`src/rtl/uart_pkg.sv`:
```
// Shared UART definitions: FSM state encoding, parity constants and parity helper.
// Also used by the parametrised RX path.
package uart_pkg;

   localparam int MAX_DATA_WID = 9;

   localparam logic PAR_EVEN = 1'b0;
   localparam logic PAR_ODD  = 1'b1;

   typedef enum logic [2:0] {
      IDLE,
      START,
      DATA,
      PARITY,
      STOP
   } state_e;

   // Narrower words must be zero-extended by the caller; padding zeros do not change the XOR.
   function automatic logic parity_bit(input logic [MAX_DATA_WID-1:0] data, input logic typ);
      logic p;
      logic r;
      p = ^data;
      case (typ)
         PAR_EVEN: r = p;
         PAR_ODD:  r = ~p;
         default:  r = p;
      endcase
      return r;
   endfunction

endpackage

```
`src/rtl/uart_tx_cfg_if.sv`:
```
// Word handshake, frame configuration and serial/status signals of the configurable UART TX.
interface uart_tx_cfg_if #(
   parameter int DATA_WID = 8,
   parameter int DIV_WID  = 16
) ();

   logic [DATA_WID-1:0] s_data;
   logic                s_valid;
   logic                s_ready;
   logic                par_en;
   logic                par_typ;
   logic                stop2;
   logic [DIV_WID-1:0]  baud_div;
   logic                busy;
   logic                frame_done;
   logic                tx_out;

   modport master (
      output s_data, s_valid, par_en, par_typ, stop2, baud_div,
      input  s_ready, busy, frame_done, tx_out
   );

   modport slave (
      input  s_data, s_valid, par_en, par_typ, stop2, baud_div,
      output s_ready, busy, frame_done, tx_out
   );

endinterface

```
`src/rtl/uart_baud_cnt.sv`:
```
// Reload/terminal-count bit-period divider: bit_end_o is high on the last clock of each bit.
// A zero divisor is treated as one clock per bit.
module uart_baud_cnt #(
   parameter int DIV_WID = 16
) (
   input  logic               clk,
   input  logic               rst,
   input  logic               load_i,
   input  logic               en_i,
   input  logic [DIV_WID-1:0] div_i,
   output logic               bit_end_o
);

   logic [DIV_WID-1:0] div_q, div_d;
   logic [DIV_WID-1:0] cnt_q, cnt_d;

   always_comb begin
      div_d = div_q;
      cnt_d = cnt_q;
      if (load_i) begin
         div_d = (div_i == '0) ? DIV_WID'(1) : div_i;
         cnt_d = div_d - 1'b1;
      end else if (en_i) begin
         if (cnt_q == '0) begin
            cnt_d = div_q - 1'b1;
         end else begin
            cnt_d = cnt_q - 1'b1;
         end
      end
   end

   always_ff @(posedge clk or posedge rst) begin
      if (rst) begin
         div_q <= DIV_WID'(1);
         cnt_q <= '0;
      end else begin
         div_q <= div_d;
         cnt_q <= cnt_d;
      end
   end

   assign bit_end_o = (cnt_q == '0);

endmodule

```
`src/rtl/uart_tx_cfg.sv`:
```
// Configurable UART transmitter: start, DATA_WID data bits LSB first, optional parity,
// one or two stop bits; frame settings are captured when the word is accepted.
module uart_tx_cfg
   import uart_pkg::*;
#(
   parameter int DATA_WID = 8,
   parameter int DIV_WID  = 16
) (
   input  logic          clk,
   input  logic          rst,
   uart_tx_cfg_if.slave  bus
);

   localparam int             BCW      = $clog2(DATA_WID);
   localparam logic [BCW-1:0] LAST_BIT = BCW'(DATA_WID - 1);

   state_e              state_q, state_d;
   logic [DATA_WID-1:0] shift_q, shift_d;
   logic [BCW-1:0]      bit_cnt_q, bit_cnt_d;
   logic                stop_cnt_q, stop_cnt_d;
   logic                par_en_q, par_en_d;
   logic                stop2_q, stop2_d;
   logic                par_bit_q, par_bit_d;
   logic                tx_q, tx_d;
   logic                rdy_q;
   logic                accept;
   logic                bit_end;
   logic                last_stop;

   // rdy_q keeps the source stalled while reset is held, and opens on the first clock after.
   assign bus.s_ready = rdy_q && (state_q == IDLE);
   assign accept      = bus.s_valid && bus.s_ready;

   uart_baud_cnt #(
      .DIV_WID (DIV_WID)
   ) u_baud (
      .clk       (clk),
      .rst       (rst),
      .load_i    (accept),
      .en_i      (state_q != IDLE),
      .div_i     (bus.baud_div),
      .bit_end_o (bit_end)
   );

   assign last_stop = (state_q == STOP) && bit_end && !(stop2_q && !stop_cnt_q);

   always_comb begin
      state_d    = state_q;
      shift_d    = shift_q;
      bit_cnt_d  = bit_cnt_q;
      stop_cnt_d = stop_cnt_q;
      par_en_d   = par_en_q;
      stop2_d    = stop2_q;
      par_bit_d  = par_bit_q;

      case (state_q)
         IDLE: begin
            if (accept) begin
               state_d    = START;
               shift_d    = bus.s_data;
               par_en_d   = bus.par_en;
               stop2_d    = bus.stop2;
               par_bit_d  = parity_bit(MAX_DATA_WID'(bus.s_data), bus.par_typ);
               bit_cnt_d  = '0;
               stop_cnt_d = 1'b0;
            end
         end
         START: begin
            if (bit_end) state_d = DATA;
         end
         DATA: begin
            if (bit_end) begin
               shift_d = shift_q >> 1;
               if (bit_cnt_q == LAST_BIT) begin
                  state_d = par_en_q ? PARITY : STOP;
               end else begin
                  bit_cnt_d = bit_cnt_q + 1'b1;
               end
            end
         end
         PARITY: begin
            if (bit_end) state_d = STOP;
         end
         STOP: begin
            if (bit_end) begin
               if (last_stop) state_d = IDLE;
               else           stop_cnt_d = 1'b1;
            end
         end
         default: state_d = IDLE;
      endcase

      // Line level is decided from the next state so TX_OUT changes together with the state.
      case (state_d)
         START:   tx_d = 1'b0;
         DATA:    tx_d = shift_d[0];
         PARITY:  tx_d = par_bit_q;
         default: tx_d = 1'b1;
      endcase
   end

   always_ff @(posedge clk or posedge rst) begin
      if (rst) begin
         state_q    <= IDLE;
         shift_q    <= '0;
         bit_cnt_q  <= '0;
         stop_cnt_q <= 1'b0;
         par_en_q   <= 1'b0;
         stop2_q    <= 1'b0;
         par_bit_q  <= 1'b0;
         tx_q       <= 1'b1;
         rdy_q      <= 1'b0;
      end else begin
         state_q    <= state_d;
         shift_q    <= shift_d;
         bit_cnt_q  <= bit_cnt_d;
         stop_cnt_q <= stop_cnt_d;
         par_en_q   <= par_en_d;
         stop2_q    <= stop2_d;
         par_bit_q  <= par_bit_d;
         tx_q       <= tx_d;
         rdy_q      <= 1'b1;
      end
   end

   assign bus.busy       = (state_q != IDLE);
   assign bus.frame_done = last_stop;
   assign bus.tx_out     = tx_q;

endmodule

```
`src/flat_wrapper.sv`:
```
// flat-port wrapper written by rule: the top's interface ports become plain ports
module uart_tx_cfg_flat import uart_pkg::*;
#(
   parameter int DATA_WID = 8,
   parameter int DIV_WID  = 16
)
  (clk, rst, bus_s_data, bus_s_valid, bus_par_en, bus_par_typ, bus_stop2, bus_baud_div, bus_s_ready, bus_busy, bus_frame_done, bus_tx_out);
  uart_tx_cfg_if #(.DATA_WID(DATA_WID), .DIV_WID(DIV_WID)) bus_i ();
  input  logic clk;
  input  logic rst;
  input wire logic [$bits(bus_i.s_data)-1:0] bus_s_data;
  input wire logic [$bits(bus_i.s_valid)-1:0] bus_s_valid;
  input wire logic [$bits(bus_i.par_en)-1:0] bus_par_en;
  input wire logic [$bits(bus_i.par_typ)-1:0] bus_par_typ;
  input wire logic [$bits(bus_i.stop2)-1:0] bus_stop2;
  input wire logic [$bits(bus_i.baud_div)-1:0] bus_baud_div;
  output wire logic [$bits(bus_i.s_ready)-1:0] bus_s_ready;
  output wire logic [$bits(bus_i.busy)-1:0] bus_busy;
  output wire logic [$bits(bus_i.frame_done)-1:0] bus_frame_done;
  output wire logic [$bits(bus_i.tx_out)-1:0] bus_tx_out;
  assign bus_i.s_data = bus_s_data;
  assign bus_i.s_valid = bus_s_valid;
  assign bus_i.par_en = bus_par_en;
  assign bus_i.par_typ = bus_par_typ;
  assign bus_i.stop2 = bus_stop2;
  assign bus_i.baud_div = bus_baud_div;
  assign bus_s_ready = bus_i.s_ready;
  assign bus_busy = bus_i.busy;
  assign bus_frame_done = bus_i.frame_done;
  assign bus_tx_out = bus_i.tx_out;
  uart_tx_cfg #(.DATA_WID(DATA_WID), .DIV_WID(DIV_WID)) u_core (.clk(clk), .rst(rst), .bus(bus_i));
endmodule
```
`config.mk`:
```
export PLATFORM = asap7
export DESIGN_NAME = uart_tx_cfg_flat
export DESIGN_NICKNAME = d
export VERILOG_FILES = /design/src/rtl/uart_pkg.sv /design/src/rtl/uart_tx_cfg_if.sv /design/src/rtl/uart_baud_cnt.sv /design/src/rtl/uart_tx_cfg.sv /design/src/flat_wrapper.sv
export SDC_FILE = /design/constraint.sdc
export NUM_CORES = 1
export LEC_CHECK = 0
export ABC_AREA = 1
export BUFFER_PORTS_ARGS = -buffer_cell BUFx2_ASAP7_75t_R
export CAP_MARGIN = 20
export CORE_MARGIN = 2
export CORE_UTILIZATION = 60
export CORNER = BC
export DETAILED_ROUTE_END_ITERATION = 16
export PLACE_DENSITY_LB_ADDON = 0.3
export SETUP_SLACK_MARGIN = 40.0
export SLEW_MARGIN = 15
export SYNTH_ARGS = -nofsm -noshare
export SYNTH_HDL_FRONTEND = slang
export SYNTH_SLANG_ARGS = --single-unit
```
`constraint.sdc`:
```
# times in ps, capacitances in fF
create_clock -name clk -period 430 [get_ports clk]
set_input_delay 43 -clock clk [delete_from_list [all_inputs] [get_ports clk]]
set_output_delay 43 -clock clk [all_outputs]
set_load 5 [all_outputs]
```
### After elaboration in Yosys (flattened, before gate mapping)

Cells that the tools add are included.

* add/sub/neg operators: 4
* eq/ne operators: 13
* muxes and demuxes: 26
* bitwise logic cells: 2
* reductions and logical operators: 19

Operators with widths (count)
* $mux 16: 4
* $sub 16x1->16 const B: 3
* $mux 3: 11
* $logic_not 16->1: 2
* $mux 8: 2
* $pmux 8 s2: 1
* $pmux 3 s5: 1
* $eq 3x2->1 const B: 4
* $reduce_xor 9->1: 1
* $reduce_and 4->1: 2
* $eq 3x1->1 const B: 2
* $eq 3x3->1 const B: 2
* $ne 2x1->1 const B: 3
* $pmux 3 s2: 1
* $reduce_bool 2->1: 3
* $logic_and 1x1->1: 5
* $ne 2x2->1 const B: 2
* $pmux 1 s2: 2
* $add 3x1->3 const B: 1
* $logic_not 3->1: 1
* $mux 1: 3
* $pmux 1 s3: 1
* $reduce_and 3->1: 1
* $reduce_bool 3->1: 1
* 3 further kinds: 5

* register bits after elaboration: 52
* bits of input ports: 30
* output and inout port bits: 4
* logic and storage cells: 76

### Longest topological paths before layout

Gate-level depths: netlist of run 1.

* word-level depth: 9
* depth in mapped cells: 15
* depth with buffers taken out: 14

### Modules after synthesis

Synthesis of run 1 repeated with hierarchy kept, for this count alone.

* cell total of the unflattened synthesis: 444
* area, all modules: 58.247 um2

Modules (own cells, without submodules)
* uart_baud_cnt: times used 1, cells an instance 307, area an instance 38.579 um2, seq. area each 12.131 um2
* uart_tx_cfg: times used 1, cells an instance 137, area an instance 19.668 um2, seq. area each 7.582 um2

### Least setup slack after synthesis of run 1

No wires, ideal clock.

* path type: reg-to-reg
* from: reg u_core.state_q[0]
* to: reg u_core.u_baud.cnt_q[8]
* arrival: 249.9 ps
* data required time: 415.2 ps
* setup slack: 165.3 ps
* stages on the path, launching flop included: 13
* buffers on the path: 0
* period minus slack after synthesis: 264.7 ps
* cells stage by stage: DFFASRHQNx1 NAND2x2 NOR2x2 NAND2x2 OAI21x1 NOR2x1 NOR2x1 NAND2x1 INVx1 NAND2x2 NOR2x2 XOR2x2 AO21x1

* longest elaborated chain between the ends: 4

Ends and longest elaborated chain
* from (decl): line uart_tx_cfg.sv:17 `state_e state_q, state_d;`
* from (signal assigned): line uart_tx_cfg.sv:114 `state_q <= state_d;`
* $logic_not 3->1: line uart_tx_cfg.sv:31 `assign bus.s_ready = rdy_q && (state_q == IDLE);`
* $logic_and 1x1->1: line uart_tx_cfg.sv:31
* $logic_and 1x1->1: line uart_tx_cfg.sv:32 `assign accept = bus.s_valid && bus.s_ready;`
* $mux 16 / $reduce_bool 2->1 (equally long branches)
* to (signal assigned): line uart_baud_cnt.sv:38 `cnt_q <= cnt_d;`
* to (decl): line uart_baud_cnt.sv:15 `logic [DIV_WID-1:0] cnt_q, cnt_d;`

Parallel ways exist; a longest one is shown, timed or not.
A chain may end at the register's enable or synchronous reset.

### Worst setup path after layout of run 1

* from: reg u_core.state_q[0]
* to: reg u_core.u_baud.cnt_q[7]

The elaborated chain is that of the path after synthesis.

==> results.md, run 1 <==
- The flow ran to the end, and the final reports show no timing, DRC or antenna violations.
- The worst register-to-register path begins at u_core.state_q[0].
- The internal power of the cells totals approximately 0.00030 W.
- After detailed routing, the number of remaining DRC violations is 0.
- The number of fillers in the final layout is 559.
- In this run switching power makes up 45.5% of total power.
- The via total after detailed routing is 4471.
- The vertical extent of the die is between 10 and 15 um.
- The worst path in the final design needs a cycle of about 350 ps, including I/O delays and setup.
- The synthesized netlist occupies a cell area of roughly 63 sq um.
- The number of nets in the final layout is just over 600.
- The cell area after layout is between 60 and 70 sq um.
- The critical path is of the flip-flop to flip-flop type.
- The worst min-delay path category is input port to flip-flop.
- After global routing the overflow that remains totals 0.
- The die span in x is between 10 and 15 um.
- The post-route fraction of the period consumed by the critical path is around 80%.
- The CTS tree is done.
- The final sum of negative setup slack is 0 ps.
- The maximum count of clock buffers along a single path is 2.
- The detailed router's first-iteration violation count is 91.
- The worst-path cell with the longest stage delay is INVx1_ASAP7_75t_R.
- The fraction of power consumed by the clock network is between 10% and 20%.
- After technology mapping, the gate count stands at 510.
- The worst setup path is captured at a flip-flop.
- Dividing the synthesized area by the synthesized cell count gives 0.124 sq um.
- Global routing used ~7.4% of the available tracks.
- The clock slew at the register clock pins of the worst setup and hold paths is around 37 ps.
- The cts-stage hold buffer count is 0.
- Routability-driven placement finished with a final weighted congestion of 0.554.
- STA classifies the critical path startpoint as a flip-flop.
- Walking the worst path, the cells encountered are NAND2x2 > NOR2x2 > NAND2x2 > NOR2x2 > NOR2x1 > INVx1 > OAI21x1 > OAI21x1.
- The share of post-route cells with drive strength above 1 is between 15 and 20%.
- At the pin with the least slew margin, the transition time is roughly 120 ps.
- The leading cell type in the layout, fill and taps excluded is NAND2x1_ASAP7_75t_R.
- The first-pass GRT wire length is roughly 2000 um.
- The clock reaches the later pin of the worst-skew pair after between 40 and 50 ps.
- The data required time at the worst endpoint is between 400 and 500 ps.
- For this run, the number of standard cells in the final layout without fillers is between 600 and 700.
- Gates resized during post-CTS repair numbered 0.
- The portion of total power attributed to combinational logic is a little under half.
- In the layout the commonest cells are 93 x NAND2x1_ASAP7_75t_R, 73 x NOR2x1_ASAP7_75t_R, 65 x INVx1_ASAP7_75t_R, 53 x TIEHIx1_ASAP7_75t_R, 52 x DFFASRHQNx1_ASAP7_75t_R.
- The count of buffers added on input and output ports is 33.
- The core area is approximately 100 sq um.
- Once detail routing completed, the nets flagged for antenna violations numbered 0.
- Grouping stages by cell kind, the critical path spends the most delay in simple AND/OR/NAND/NOR gates.
- The starting density of the core is 62.1%.
- 0 antenna diodes ended up in the layout.
- The worst slack at placement is 91.0 ps.
- The final count of pins violating max slew is 0.
- The overall die area is about 200 sq um.
- The area growth from synthesis to layout is 10.2%.
- Once the clock tree was built, the setup fixing pass inserted 0 buffers.
- The yosys synthesis warning count is 1.
- The clock tree root buffer cell is BUFx2_ASAP7_75t_R.
- The number of hold-slack violations in the final timing report came to 0.
- The via count of the first global-routing pass is around 4.2k.
- In this run, flip-flops and latches consume 35.1% of the power.
- The total number of placement rows is 37.
- The maximum fanout along the worst path is 19.
- The placed instance area is between 60 and 70 sq um.
- The share of the Yosys chip area taken by registers is between 30% and 40%.
- The timing startpoint of the critical path is u_core.state_q[0].
- CTS built an H-tree with a depth of 2.
- Data arrives at the worst endpoint at roughly 380 ps.
- For this design the total switching power over the nets is between 0.0002 and 0.00025 W.
- The worst hold path begins at bus_stop2.
- The first TritonRoute pass finished after 3 iterations.
- In this run, synthesis produced a sequential element count of between 50 and 60.
- The total number of clock tree sinks is 52.
- The number of clock buffers added by TritonCTS is 5.
- The count of max-cap constraint violations is 0.
- The pin count of the biggest net entering global routing is between 50 and 60.
- Counting flops with an async set or reset pin after synthesis yields a share of between 90% and 100%.
- Headroom to the max-slew limit came out at about 63%.
- Dividing total power by cell area gives a power density of around 7800 nW/um^2.
- Setup violations remaining at the end of the flow were counted as 0.
- The number of buffer and inverter instances along the worst setup path is 1.
- Setup repair after global routing left no endpoint under its margin.
- The wire length after detailed routing is 1240 um.
- The delay contributed by the slowest stage of the critical path is between 60 and 70 ps.
- The highest achievable clock rate is 2870 MHz.
- The number of placed cells counting well taps is approximately 650.
- Once detailed placement completed, the half-perimeter wirelength came to around 970 um.
- During I/O placement, the number of pins put on the boundary was 34.
- Power comes to around 0.00054 W.
- The number of distinct standard cells referenced by the synthesized netlist is 29.
- In the routed layout, each cell is associated on average with a via count of ~6.8.
- Across the VDD grid, the largest voltage drop is 2510 uV.
- The least setup slack across all paths after layout is around 80 ps.
- The leakage component of the power is approximately 38 nW.
- The most used flip-flop cell after synthesis is DFFASRHQNx1_ASAP7_75t_R.
- The worst clock skew on the final layout is 5.10 ps.
- The post-detailed-route wirelength per cell is roughly 1.9 um.
[routing by layer]
metal / wire length, um / track usage [%] / vias up
M7: 0 / 0 / -
M4: 119 / 1.95 / 26
M2: 435 / 16.2 / 2483
M5: 30 / 1.68 / 0
M1: - / - / 1725
M6: 0 / 0 / 0
M3: 656 / 15.9 / 237
[worst paths after layout]
| check | cells after the start | endpoint | slack, ps |
|---|---|---|---|
| min reg2reg | 2 | u_core.shift_q[7] | 47 |
| min | 2 | u_core.stop2_q | 7 |
| min in group asynchronous | 2 | u_core.u_baud.div_q[12] | 16 |
| max in group asynchronous | 3 | u_core.u_baud.div_q[0] | 327 |
| max reg2reg | 8 | u_core.u_baud.cnt_q[7] | 81 |
| max | 8 | u_core.u_baud.cnt_q[7] | 81 |
[logic make-up (layout without fill, tap and decap cells)]
| logic type | count (synthesis) | after routing | share of synthesized area (%) |
|---|---|---|---|
| xor gates and xnor gates | 13 | 13 | 3.29 |
| buffers and inverters | 89 | 115 | 7.65 |
| other | 1 | 53 | 0.0691 |
| DFF | 52 | 52 | 31.1 |
| AOI/OAI and AO/OA | 117 | 117 | 20.4 |
| and+or+nand+nor | 238 | 238 | 37.5 |
[through the flow]
stage,util [%],hold slack (ps)
floorplan,-,43.6
global placement,67.7,46.0
detailed placement,67.7,45.9
CTS,68.4,5.97
global route,68.4,2.78
finish,68.4,6.95
[area by class of cell]
class	instances	area (sq um)	share of cell area [%]
flip-flops and latches	52	19.7	28.3
clock buffers	6	0.539	0.773
clock inverters	2	0.175	0.251
repair buffers	40	3.19	4.58
tie cells	53	2.32	3.32
inverters	67	2.96	4.24
multi-input cells	368	38.7	55.5
well taps	74	2.16	3.09
[state kept, by name, summed over array words and instances (netlist names)]
name                 count
u_core.shift_q           8
u_core.par_en_q          1
u_core.rdy_q             1
u_core.u_baud.cnt_q     16
u_core.stop2_q           1
u_core.stop_cnt_q        1
u_core.u_baud.div_q     16
u_core.par_bit_q         1
u_core.state_q           3
u_core.bus.tx_out        1
u_core.bit_cnt_q         3
[power by group through the flow]
stage | combinational, W | clock, W | sequential (W)
6_report | 0.000258 | 0.0000935 | 0.000190
5_1_grt | 0.000269 | 0.000100 | 0.000191
4_1_cts | 0.000258 | 0.0000948 | 0.000190
3_5_place_dp | 0.000257 | 0 | 0.000194
3_3_place_gp | 0.000254 | 0 | 0.000194
2_1_floorplan | 0.000228 | 0 | 0.000190
[worst register-to-register path, stage by stage (launching register included)]
cell and delay [ps]:
DFFASRHQNx1_ASAP7_75t_R 61, NAND2x2_ASAP7_75t_R 19, NOR2x2_ASAP7_75t_R 30, NAND2x2_ASAP7_75t_R 28, NOR2x2_ASAP7_75t_R 42, NOR2x1_ASAP7_75t_R 58
INVx1_ASAP7_75t_R 66, OAI21x1_ASAP7_75t_R 22, OAI21x1_ASAP7_75t_R 8
[cell usage after synthesis (3+ instances only)]
cell type                number  area [sq um]
AND2x2_ASAP7_75t_R            7         0.612
AND3x1_ASAP7_75t_R           21          1.84
AO21x1_ASAP7_75t_R           30          2.62
AO221x1_ASAP7_75t_R           6         0.875
AO32x1_ASAP7_75t_R            3         0.350
AOI21x1_ASAP7_75t_R          46          5.37
BUFx2_ASAP7_75t_R            13         0.948
BUFx3_ASAP7_75t_R             6         0.525
DFFASRHQNx1_ASAP7_75t_R      52          19.7
INVx1_ASAP7_75t_R            65          2.84
NAND2x1_ASAP7_75t_R          93          8.14
NAND2x2_ASAP7_75t_R           8          1.17
NAND3x1_ASAP7_75t_R          17          2.73
NOR2x1_ASAP7_75t_R           73          6.39
NOR2x2_ASAP7_75t_R            9          1.31
NOR3x1_ASAP7_75t_R            6         0.962
OA21x2_ASAP7_75t_R            7         0.714
OAI21x1_ASAP7_75t_R          21          2.45
XOR2x2_ASAP7_75t_R           11          1.76
Note: power is estimated with default switching activity, not from simulation.
==> inputs of run 2 (changes only) <==
==> constraint.sdc (replaced) <==
# times in ps, capacitances in fF
create_clock -name clk -period 345 [get_ports clk]
set_input_delay 34.5 -clock clk [delete_from_list [all_inputs] [get_ports clk]]
set_output_delay 34.5 -clock clk [all_outputs]
set_load 5 [all_outputs]
==> run 2 against run 1 <==
Count of clock-buffer cells in the layout decreased by 1. Sequential cell count unchanged. Die area unchanged. Wire length increased by 5.7%. Maximum frequency increased by 15%. Register-to-register slack got worse by 39 ps.
==> results.md, run 2 (synthesis results as in run 1) <==
- The sequential fraction of design power is a little over a third.
- The worst supply voltage drop on vdd is a little under 4000 uV.
- Leaving out fill and tap cells, the most frequent cells in the layout are 93 x NAND2x1_ASAP7_75t_R, 72 x NOR2x1_ASAP7_75t_R, 65 x INVx1_ASAP7_75t_R, 53 x TIEHIx1_ASAP7_75t_R, 52 x DFFASRHQNx1_ASAP7_75t_R.
- The power per cell area is between 9000 and 10000 nW/um^2.
- The via count of the first global-routing pass is between 4k and 5k.
- The number of nets with antenna violations after detailed routing is 0.
- The total area inside the core boundary comes to about 100 sq um.
- The worst pin sits at a relative slew slack of roughly 47%.
- The worst setup path is captured at a flip-flop.
- The data required time at the worst endpoint is about 380 ps.
- The timing startpoint of the critical path is u_core.state_q[0].
- The flow ran to the end, and the final reports show no timing, DRC or antenna violations.
- The root buffer cell chosen for the clock tree is BUFx2_ASAP7_75t_R.
- The diode insertion count for antenna repair is 0.
- The largest registers in the layout are u_core.u_baud.cnt_q x16, u_core.u_baud.div_q x16, u_core.shift_q x8.
- The first global-routing pass estimated ~2100 um of wire.
- On the critical path, the stage with the largest delay is an instance of DFFASRHQNx1_ASAP7_75t_R.
- In the final layout, the multi-input gates occupy 38.8 sq um.
- Setup repair after global routing could not meet its margin everywhere.
- The leading cell type in the layout, fill and taps excluded is NAND2x1_ASAP7_75t_R.
- The register cell area after layout is approximately 20 sq um.
- The net switching component of the power is roughly 0.00031 W.
- The number of hold-slack violations in the final timing report is 0.
- After routing, the total negative slack on setup checks comes to 0 ps.
- The cell area after layout is around 71 sq um.
- The detailed router finished its first iteration with 53 violations.
- The fraction of power consumed by the clock network is about 17%.
- The detailed-route vias per instance is 6.88.
- The clock latency at the later pin of the worst-skew pair is 47 ps.
- After clock tree synthesis, the clock-pin slew on the worst setup and hold paths is 41 ps.
- Port buffering added 33 buffers.
- The floorplan step defined a die boundary enclosing roughly 200 sq um.
- The residual overflow from global routing is 0.
- The total number of clock tree sinks is 52.
- The share of post-route cells with drive strength above 1 is 19.3%.
- The maximum fanout along the worst path is 17.
- The number of top-level design ports is 34.
- In this design, the stage delay of the slowest critical-path cell is between 60 and 70 ps.
- The wire length after detailed routing is 1310 um.
- The number of placed cells counting well taps is 662.
- The post-detailed-route wirelength per cell is between 1.5 and 2 um.
- On the final layout, the worst clock skew is roughly 6 ps.
- The clock passes through at most 2 buffers.
- The vertical extent of the die is between 10 and 15 um.
- The setup slack of the most critical reg-to-reg path is 42 ps.
- Once placement finished, the instance area stood at 69.7 sq um.
- The timing endpoint of the critical path is u_core.u_baud.cnt_q[8].
- The number of nets in the final layout is ~630.
- Net switching is about 46% of the power.
- By startpoint and endpoint, the worst setup path is classified as flip-flop to flip-flop.
- The highest achievable clock rate is approximately 3300 MHz.
- Setup violations remaining at the end of the flow were counted as 0.
- The finished layout holds about 680 standard cells, fillers aside.
- The weighted congestion reported at the end of routability-driven placement is about 0.59.
- The arrival time reported for the critical path endpoint is 335 ps.
- The CTS tree is done.
- The endpoint identified for the worst register-to-register timing path is u_core.u_baud.cnt_q[8].
- Entering global routing, the biggest net connects 29 pins.
- The most used cell along the critical path is NAND2x1_ASAP7_75t_R.
- The worst-case reg-to-reg path depth is 11.
- The signal on the critical path passes through NAND2x2 > NOR3x2 > BUFx6f > AOI21x1 > NAND2x1 > NAND2x1 > NOR2x1 > NAND2x1 > NOR2x2 > XOR2x2 > AO21x1.
- The cell internal power dissipation is around 0.00036 W.
- Measured along the x axis, the die boundary spans around 14 um.
- Detailed routing inserted a total of 4672 vias.
- The floorplan has 37 rows.
- The min-delay analysis places its worst path in the category input port to flip-flop.
- The post-route fraction of the period consumed by the critical path is between 80% and 90%.
- The type of origin of the critical path is a flip-flop.
- Once the floorplan was initialized, standard cells occupied approximately 62% of the core.
- After layout, the design draws a total of slightly below 0.0007 W.
- The placed wire-length estimate is between 1000 and 1500 um.
- The first detailed-routing pass took 4 iterations.
- From synthesis to final layout, the design area changed by 12.9%.
- The final count of pins violating max slew is 0.
- In the routed design, unresolved DRC markers number 0.
- Cells fill between 70% and 80% of the core in the end.
- The count of max-cap constraint violations is 0.
- The leakage component of the power is 39.3 nW.
- The number of fillers in the final layout is roughly 530.
- The final critical path time including I/O delays and setup is about 300 ps.
- The total routing usage reported by global routing is between 7 and 8%.
- For the pin with the worst max-slew slack, the measured transition is about 170 ps.
- The number of clock buffers inserted by TritonCTS is 5.
- Per report_power, the combinational group accounts for approximately 48% of the total.
- The reg-to-reg critical path startpoint is u_core.state_q[0].
- The H-tree depth reported by CTS is 2.
[run 2: worst max-delay path, delay by kind of cell (launching register included)]
family | cells | cell delay (ps)
xor+xnor | 1 | 26
buf+inv | 1 | 25
flops | 1 | 61
simple gates | 7 | 134
compound gates | 2 | 31
[run 2: per-layer routing]
| layer | global-route usage [%] | wire length [um] |
|---|---|---|
| M3 | 17.2 | 693 |
| M6 | 0 | 0 |
| M7 | 0 | 0 |
| M5 | 1.63 | 30 |
| M2 | 16.9 | 468 |
| M4 | 1.44 | 122 |
[run 2: timing repair]
action                                  CTS  global route
endpoints found under the hold margin     2             5
endpoints found under the setup margin    0            12
hold buffers                              2             5
resized for setup                         0             4
setup buffers                             0             2
[run 2: area by class of cell]
class	instances	area share (%)
multi-input cells	368	54.2
flip-flops and latches	52	27.6
repair buffers	57	6.53
inverters	67	4.14
tie cells	53	3.24
well taps	74	3.02
clock inverters	3	0.714
clock buffers	5	0.510
[run 2: power by group through the flow]
stage / combinational (W) / sequential (W) / clock, W
floorplan: 0.000284 / 0.000237 / 0
global placement: 0.000316 / 0.000239 / 0
detailed placement: 0.000319 / 0.000239 / 0
CTS: 0.000321 / 0.000234 / 0.000117
global route: 0.000337 / 0.000236 / 0.000124
finish: 0.000323 / 0.000234 / 0.000116
[run 2: worst min path at each step]
stage	startpoint	end	slack, ps	depth (start not counted)
after global routing	bus_baud_div[11]	u_core.u_baud.div_q[11]	0.3	2
after floorplan	bus_stop2	u_core.stop2_q	37	1
after CTS	bus_s_data[7]	u_core.shift_q[7]	0.1	2
after detailed placement	u_core.u_baud.cnt_q[4]	u_core.u_baud.cnt_q[4]	45	1
after global placement	u_core.u_baud.cnt_q[4]	u_core.u_baud.cnt_q[4]	45	1
final	bus_baud_div[11]	u_core.u_baud.div_q[11]	2	2
[run 2: metrics by stage]
stage | setup WS, ps | hold slack, ps
floorplan | 80.3 | 37.4
global route | 34.4 | 0.268
detailed placement | 49.1 | 45.1
global placement | 52.0 | 44.8
CTS | 41.4 | 0.111
finish | 42.2 | 2.30
==> inputs of run 3 (changes only) <==
--- a/config.mk
+++ b/config.mk
@@ -12,6 +12,7 @@
 export CORE_UTILIZATION = 60
 export CORNER = BC
 export DETAILED_ROUTE_END_ITERATION = 16
+export GPL_TIMING_DRIVEN = 0
 export PLACE_DENSITY_LB_ADDON = 0.3
 export SETUP_SLACK_MARGIN = 40.0
 export SLEW_MARGIN = 15
==> run 3 against run 2 <==
Via count decreased by 1.8%. Total power grew 2.1%. Maximum frequency is 2.3% higher. Hold slack better by 0.82 ps. Clock power is 10% higher. Register-to-register slack improved by 7 ps. Clock skew grew 0.50 ps. Final cell count up 1.3%. Die area did not move. Sequential power about the same. Wire length is 2.1% higher. Worst setup slack better by 6.7 ps.
==> results.md, run 3 (synthesis results as in run 1) <==
- The worst-path cell with the longest stage delay is DFFASRHQNx1_ASAP7_75t_R.
- The capturing element type of the critical path is a flip-flop.
- The clock tree root buffer cell is BUFx2_ASAP7_75t_R.
- The wire length after detailed routing is 1340 um.
- The register cell area after layout is 19.7 sq um.
- After legalization and detailed placement, the total HPWL measured approximately 1100 um.
- For the pin with the worst max-slew slack, the measured transition is 91.8 ps.
- The placed instances occupy a cell area of between 70 and 80 sq um.
- The worst setup path is launched from a flip-flop.
- The critical path goes through NAND2x1 > NOR2x1 > NAND2x1 > NOR2x1 > BUFx4f > BUFx3 > NAND2x1 > INVx1 > NOR2x1 > NAND2x2 > NOR2x1 > NAND2x1 > OAI21x1 > NAND2x1 > AOI21x1.
- The number of fillers in the final layout is 530.
- After detailed routing, the average wire length per cell comes to between 1.5 and 2 um.
- Max-cap violations in this run came to 0.
- The power per cell area is around 9500 nW/um^2.
- The most used cell along the critical path is NAND2x1_ASAP7_75t_R.
- The worst supply voltage drop on vdd is 3110 uV.
- The initial utilization of the core area, before any placement, comes to between 60% and 70%.
- The core area is approximately 100 sq um.
- The pin count of the biggest net entering global routing is 30.
- In this run, CTS created clock tree buffers numbering 5.
- TritonCTS built the clock tree.
- The via count of the first global-routing pass is roughly 4.2k.
- The leakage component of the power is around 40 nW.
- The cell class contributing the biggest share of worst-path delay is simple AND/OR/NAND/NOR gates.
- The flow ran to the end, and the final reports show no timing, DRC or antenna violations.
- The count of input and output buffers is 32.
- The via total after detailed routing is roughly 4.6k.
- The area growth from synthesis to layout is 13.8%.
- Before antenna repair, the detailed router went through 4 iterations.
- Headroom to the max-slew limit came out at between 70% and 80%.
- The final count of pins violating max slew is 0.
- The cell area after layout is roughly 72 sq um.
- The total routing usage reported by global routing is 7.93%.
- The congestion estimate from routability-driven global placement came to 0.596.
- For this run, the slowest stage of the critical path takes between 60 and 70 ps.
- The clock passes through at most 2 buffers.
- The number of buffer and inverter instances along the worst setup path is 3.
- The largest registers in the layout are u_core.u_baud.cnt_q x16, u_core.u_baud.div_q x16, u_core.shift_q x8.
- For this run the aggregate overflow at the end of global routing stands at 0.
- Setup repair after global routing left no endpoint under its margin.
- The number of gates resized after CTS is 0.
- Row generation in the floorplan step produced 37 rows.
- The number of hold-slack violations in the final timing report was 0.
- The post-route fraction of the period consumed by the critical path is about 86%.
- The library cell used most frequently in the layout, excluding fill and tap cells, is NAND2x1_ASAP7_75t_R.
- After clock tree synthesis, the clock-pin slew on the worst setup and hold paths is 41 ps.
- The min-delay analysis places its worst path in the category input port to flip-flop.
- The highest achievable clock rate is roughly 3400 MHz.
- Clock skew on the completed layout was measured at around 6.6 ps.
- The maximum fanout along the worst path is 10.
- For the worst setup path, the data arrival time is 329 ps.
- The library cells used most frequently in the layout, excluding fill and tap cells, are 93 x NAND2x1_ASAP7_75t_R, 73 x NOR2x1_ASAP7_75t_R, 64 x INVx1_ASAP7_75t_R, 57 x BUFx2_ASAP7_75t_R, 53 x TIEHIx1_ASAP7_75t_R.
- The diode insertion count for antenna repair is 0.
- The final sum of negative setup slack is 0 ps.
- The critical path is of the flip-flop to flip-flop type.
- The first global-routing pass estimated ~2100 um of wire.
- The DRC violation count after routing is 0.
- The final count of negative-setup-slack endpoints is 0.
- The count of nets left with antenna violations once routing finished came out at 0.
- STA puts the critical path data required time at approximately 380 ps.
- The multi-input combinational cells in the finished layout cover a total of approximately 39 sq um.
- The clock reaches the later pin of the worst-skew pair after roughly 47 ps.
- The number of top-level design ports is 34.
- In this run, the number of DRC markers left after iteration 0 of detailed routing was 137.
- From left edge to right edge, the die measures between 10 and 15 um.
- CTS saw 52 sinks.
- The detailed-route vias per instance is roughly 6.7.
- The H-tree depth reported by CTS is 2.
- Cells with a size suffix above 1 make up roughly a fifth of the layout.
- The worst path in the final design needs a cycle of approximately 300 ps, including I/O delays and setup.
- The vertical extent of the die is between 10 and 15 um.
- The overall die area is 204 sq um.
- The final layout contains ~640 nets.
[run 3: cell type report]
class	count	area share [%]
multi-input cells	368	53.7
flip-flops and latches	52	27.4
repair buffers	44	4.88
inverters	67	4.13
tie cells	53	3.22
well taps	74	2.99
plain buffers	22	2.61
clock buffers	6	0.830
clock inverters	2	0.283
[run 3: what timing repair did]
| item | 4_1_cts | 5_1_grt |
|---|---|---|
| setup buffers | 0 | 4 |
| endpoints found under the hold margin | 4 | 4 |
| endpoints found under the setup margin | 0 | 2 |
| hold buffers | 3 | 4 |
[run 3: final timing paths]
path / slack (ps) / to / cells past startpoint / from
hold / removal: 3 / u_core.u_baud.div_q[9] / 2 / bus_baud_div[9]
hold reg to reg: 47 / u_core.u_baud.cnt_q[5] / 1 / u_core.u_baud.cnt_q[5]
setup reg to reg: 49 / u_core.u_baud.cnt_q[15] / 15 / u_core.u_baud.cnt_q[13]
max in group asynchronous: 255 / u_core.bus.tx_out / 4 / rst
min in group asynchronous: 11 / u_core.u_baud.div_q[11] / 3 / rst
setup / recovery: 49 / u_core.u_baud.cnt_q[15] / 15 / u_core.u_baud.cnt_q[13]
[run 3: per-layer routing]
layer | GRT usage, % | routed length (um)
M7 | 0 | 0
M2 | 18.2 | 496
M5 | 1.61 | 25
M4 | 1.63 | 117
M6 | 0 | 0
M3 | 16.8 | 701
[run 3: stage by stage]
step / utilization, % / hold WS (ps) / power, W / std cells / worst slack (ps)
floorplan: - / 37.4 / 0.000521 / 562 / 80.3
global placement: 68.7 / 45.8 / 0.000554 / 668 / 57.7
detailed placement: 69.0 / 47.0 / 0.000561 / 669 / 53.7
CTS: 70.0 / 1.24 / 0.000685 / 680 / 47.2
global route: 70.7 / 0.577 / 0.000711 / 688 / 40.3
finish: 70.7 / 3.12 / 0.000687 / 688 / 49.0
[run 3: report_power, final]
| group | switching, W | leakage (nW) | total [W] | internal, W |
|---|---|---|---|---|
| Sequential | 0.0000312 | 6.05 | 0.000236 | 0.000204 |
| Combinational | 0.000195 | 33.4 | 0.000323 | 0.000129 |
| Clock | 0.0000826 | 0.609 | 0.000128 | 0.0000456 |
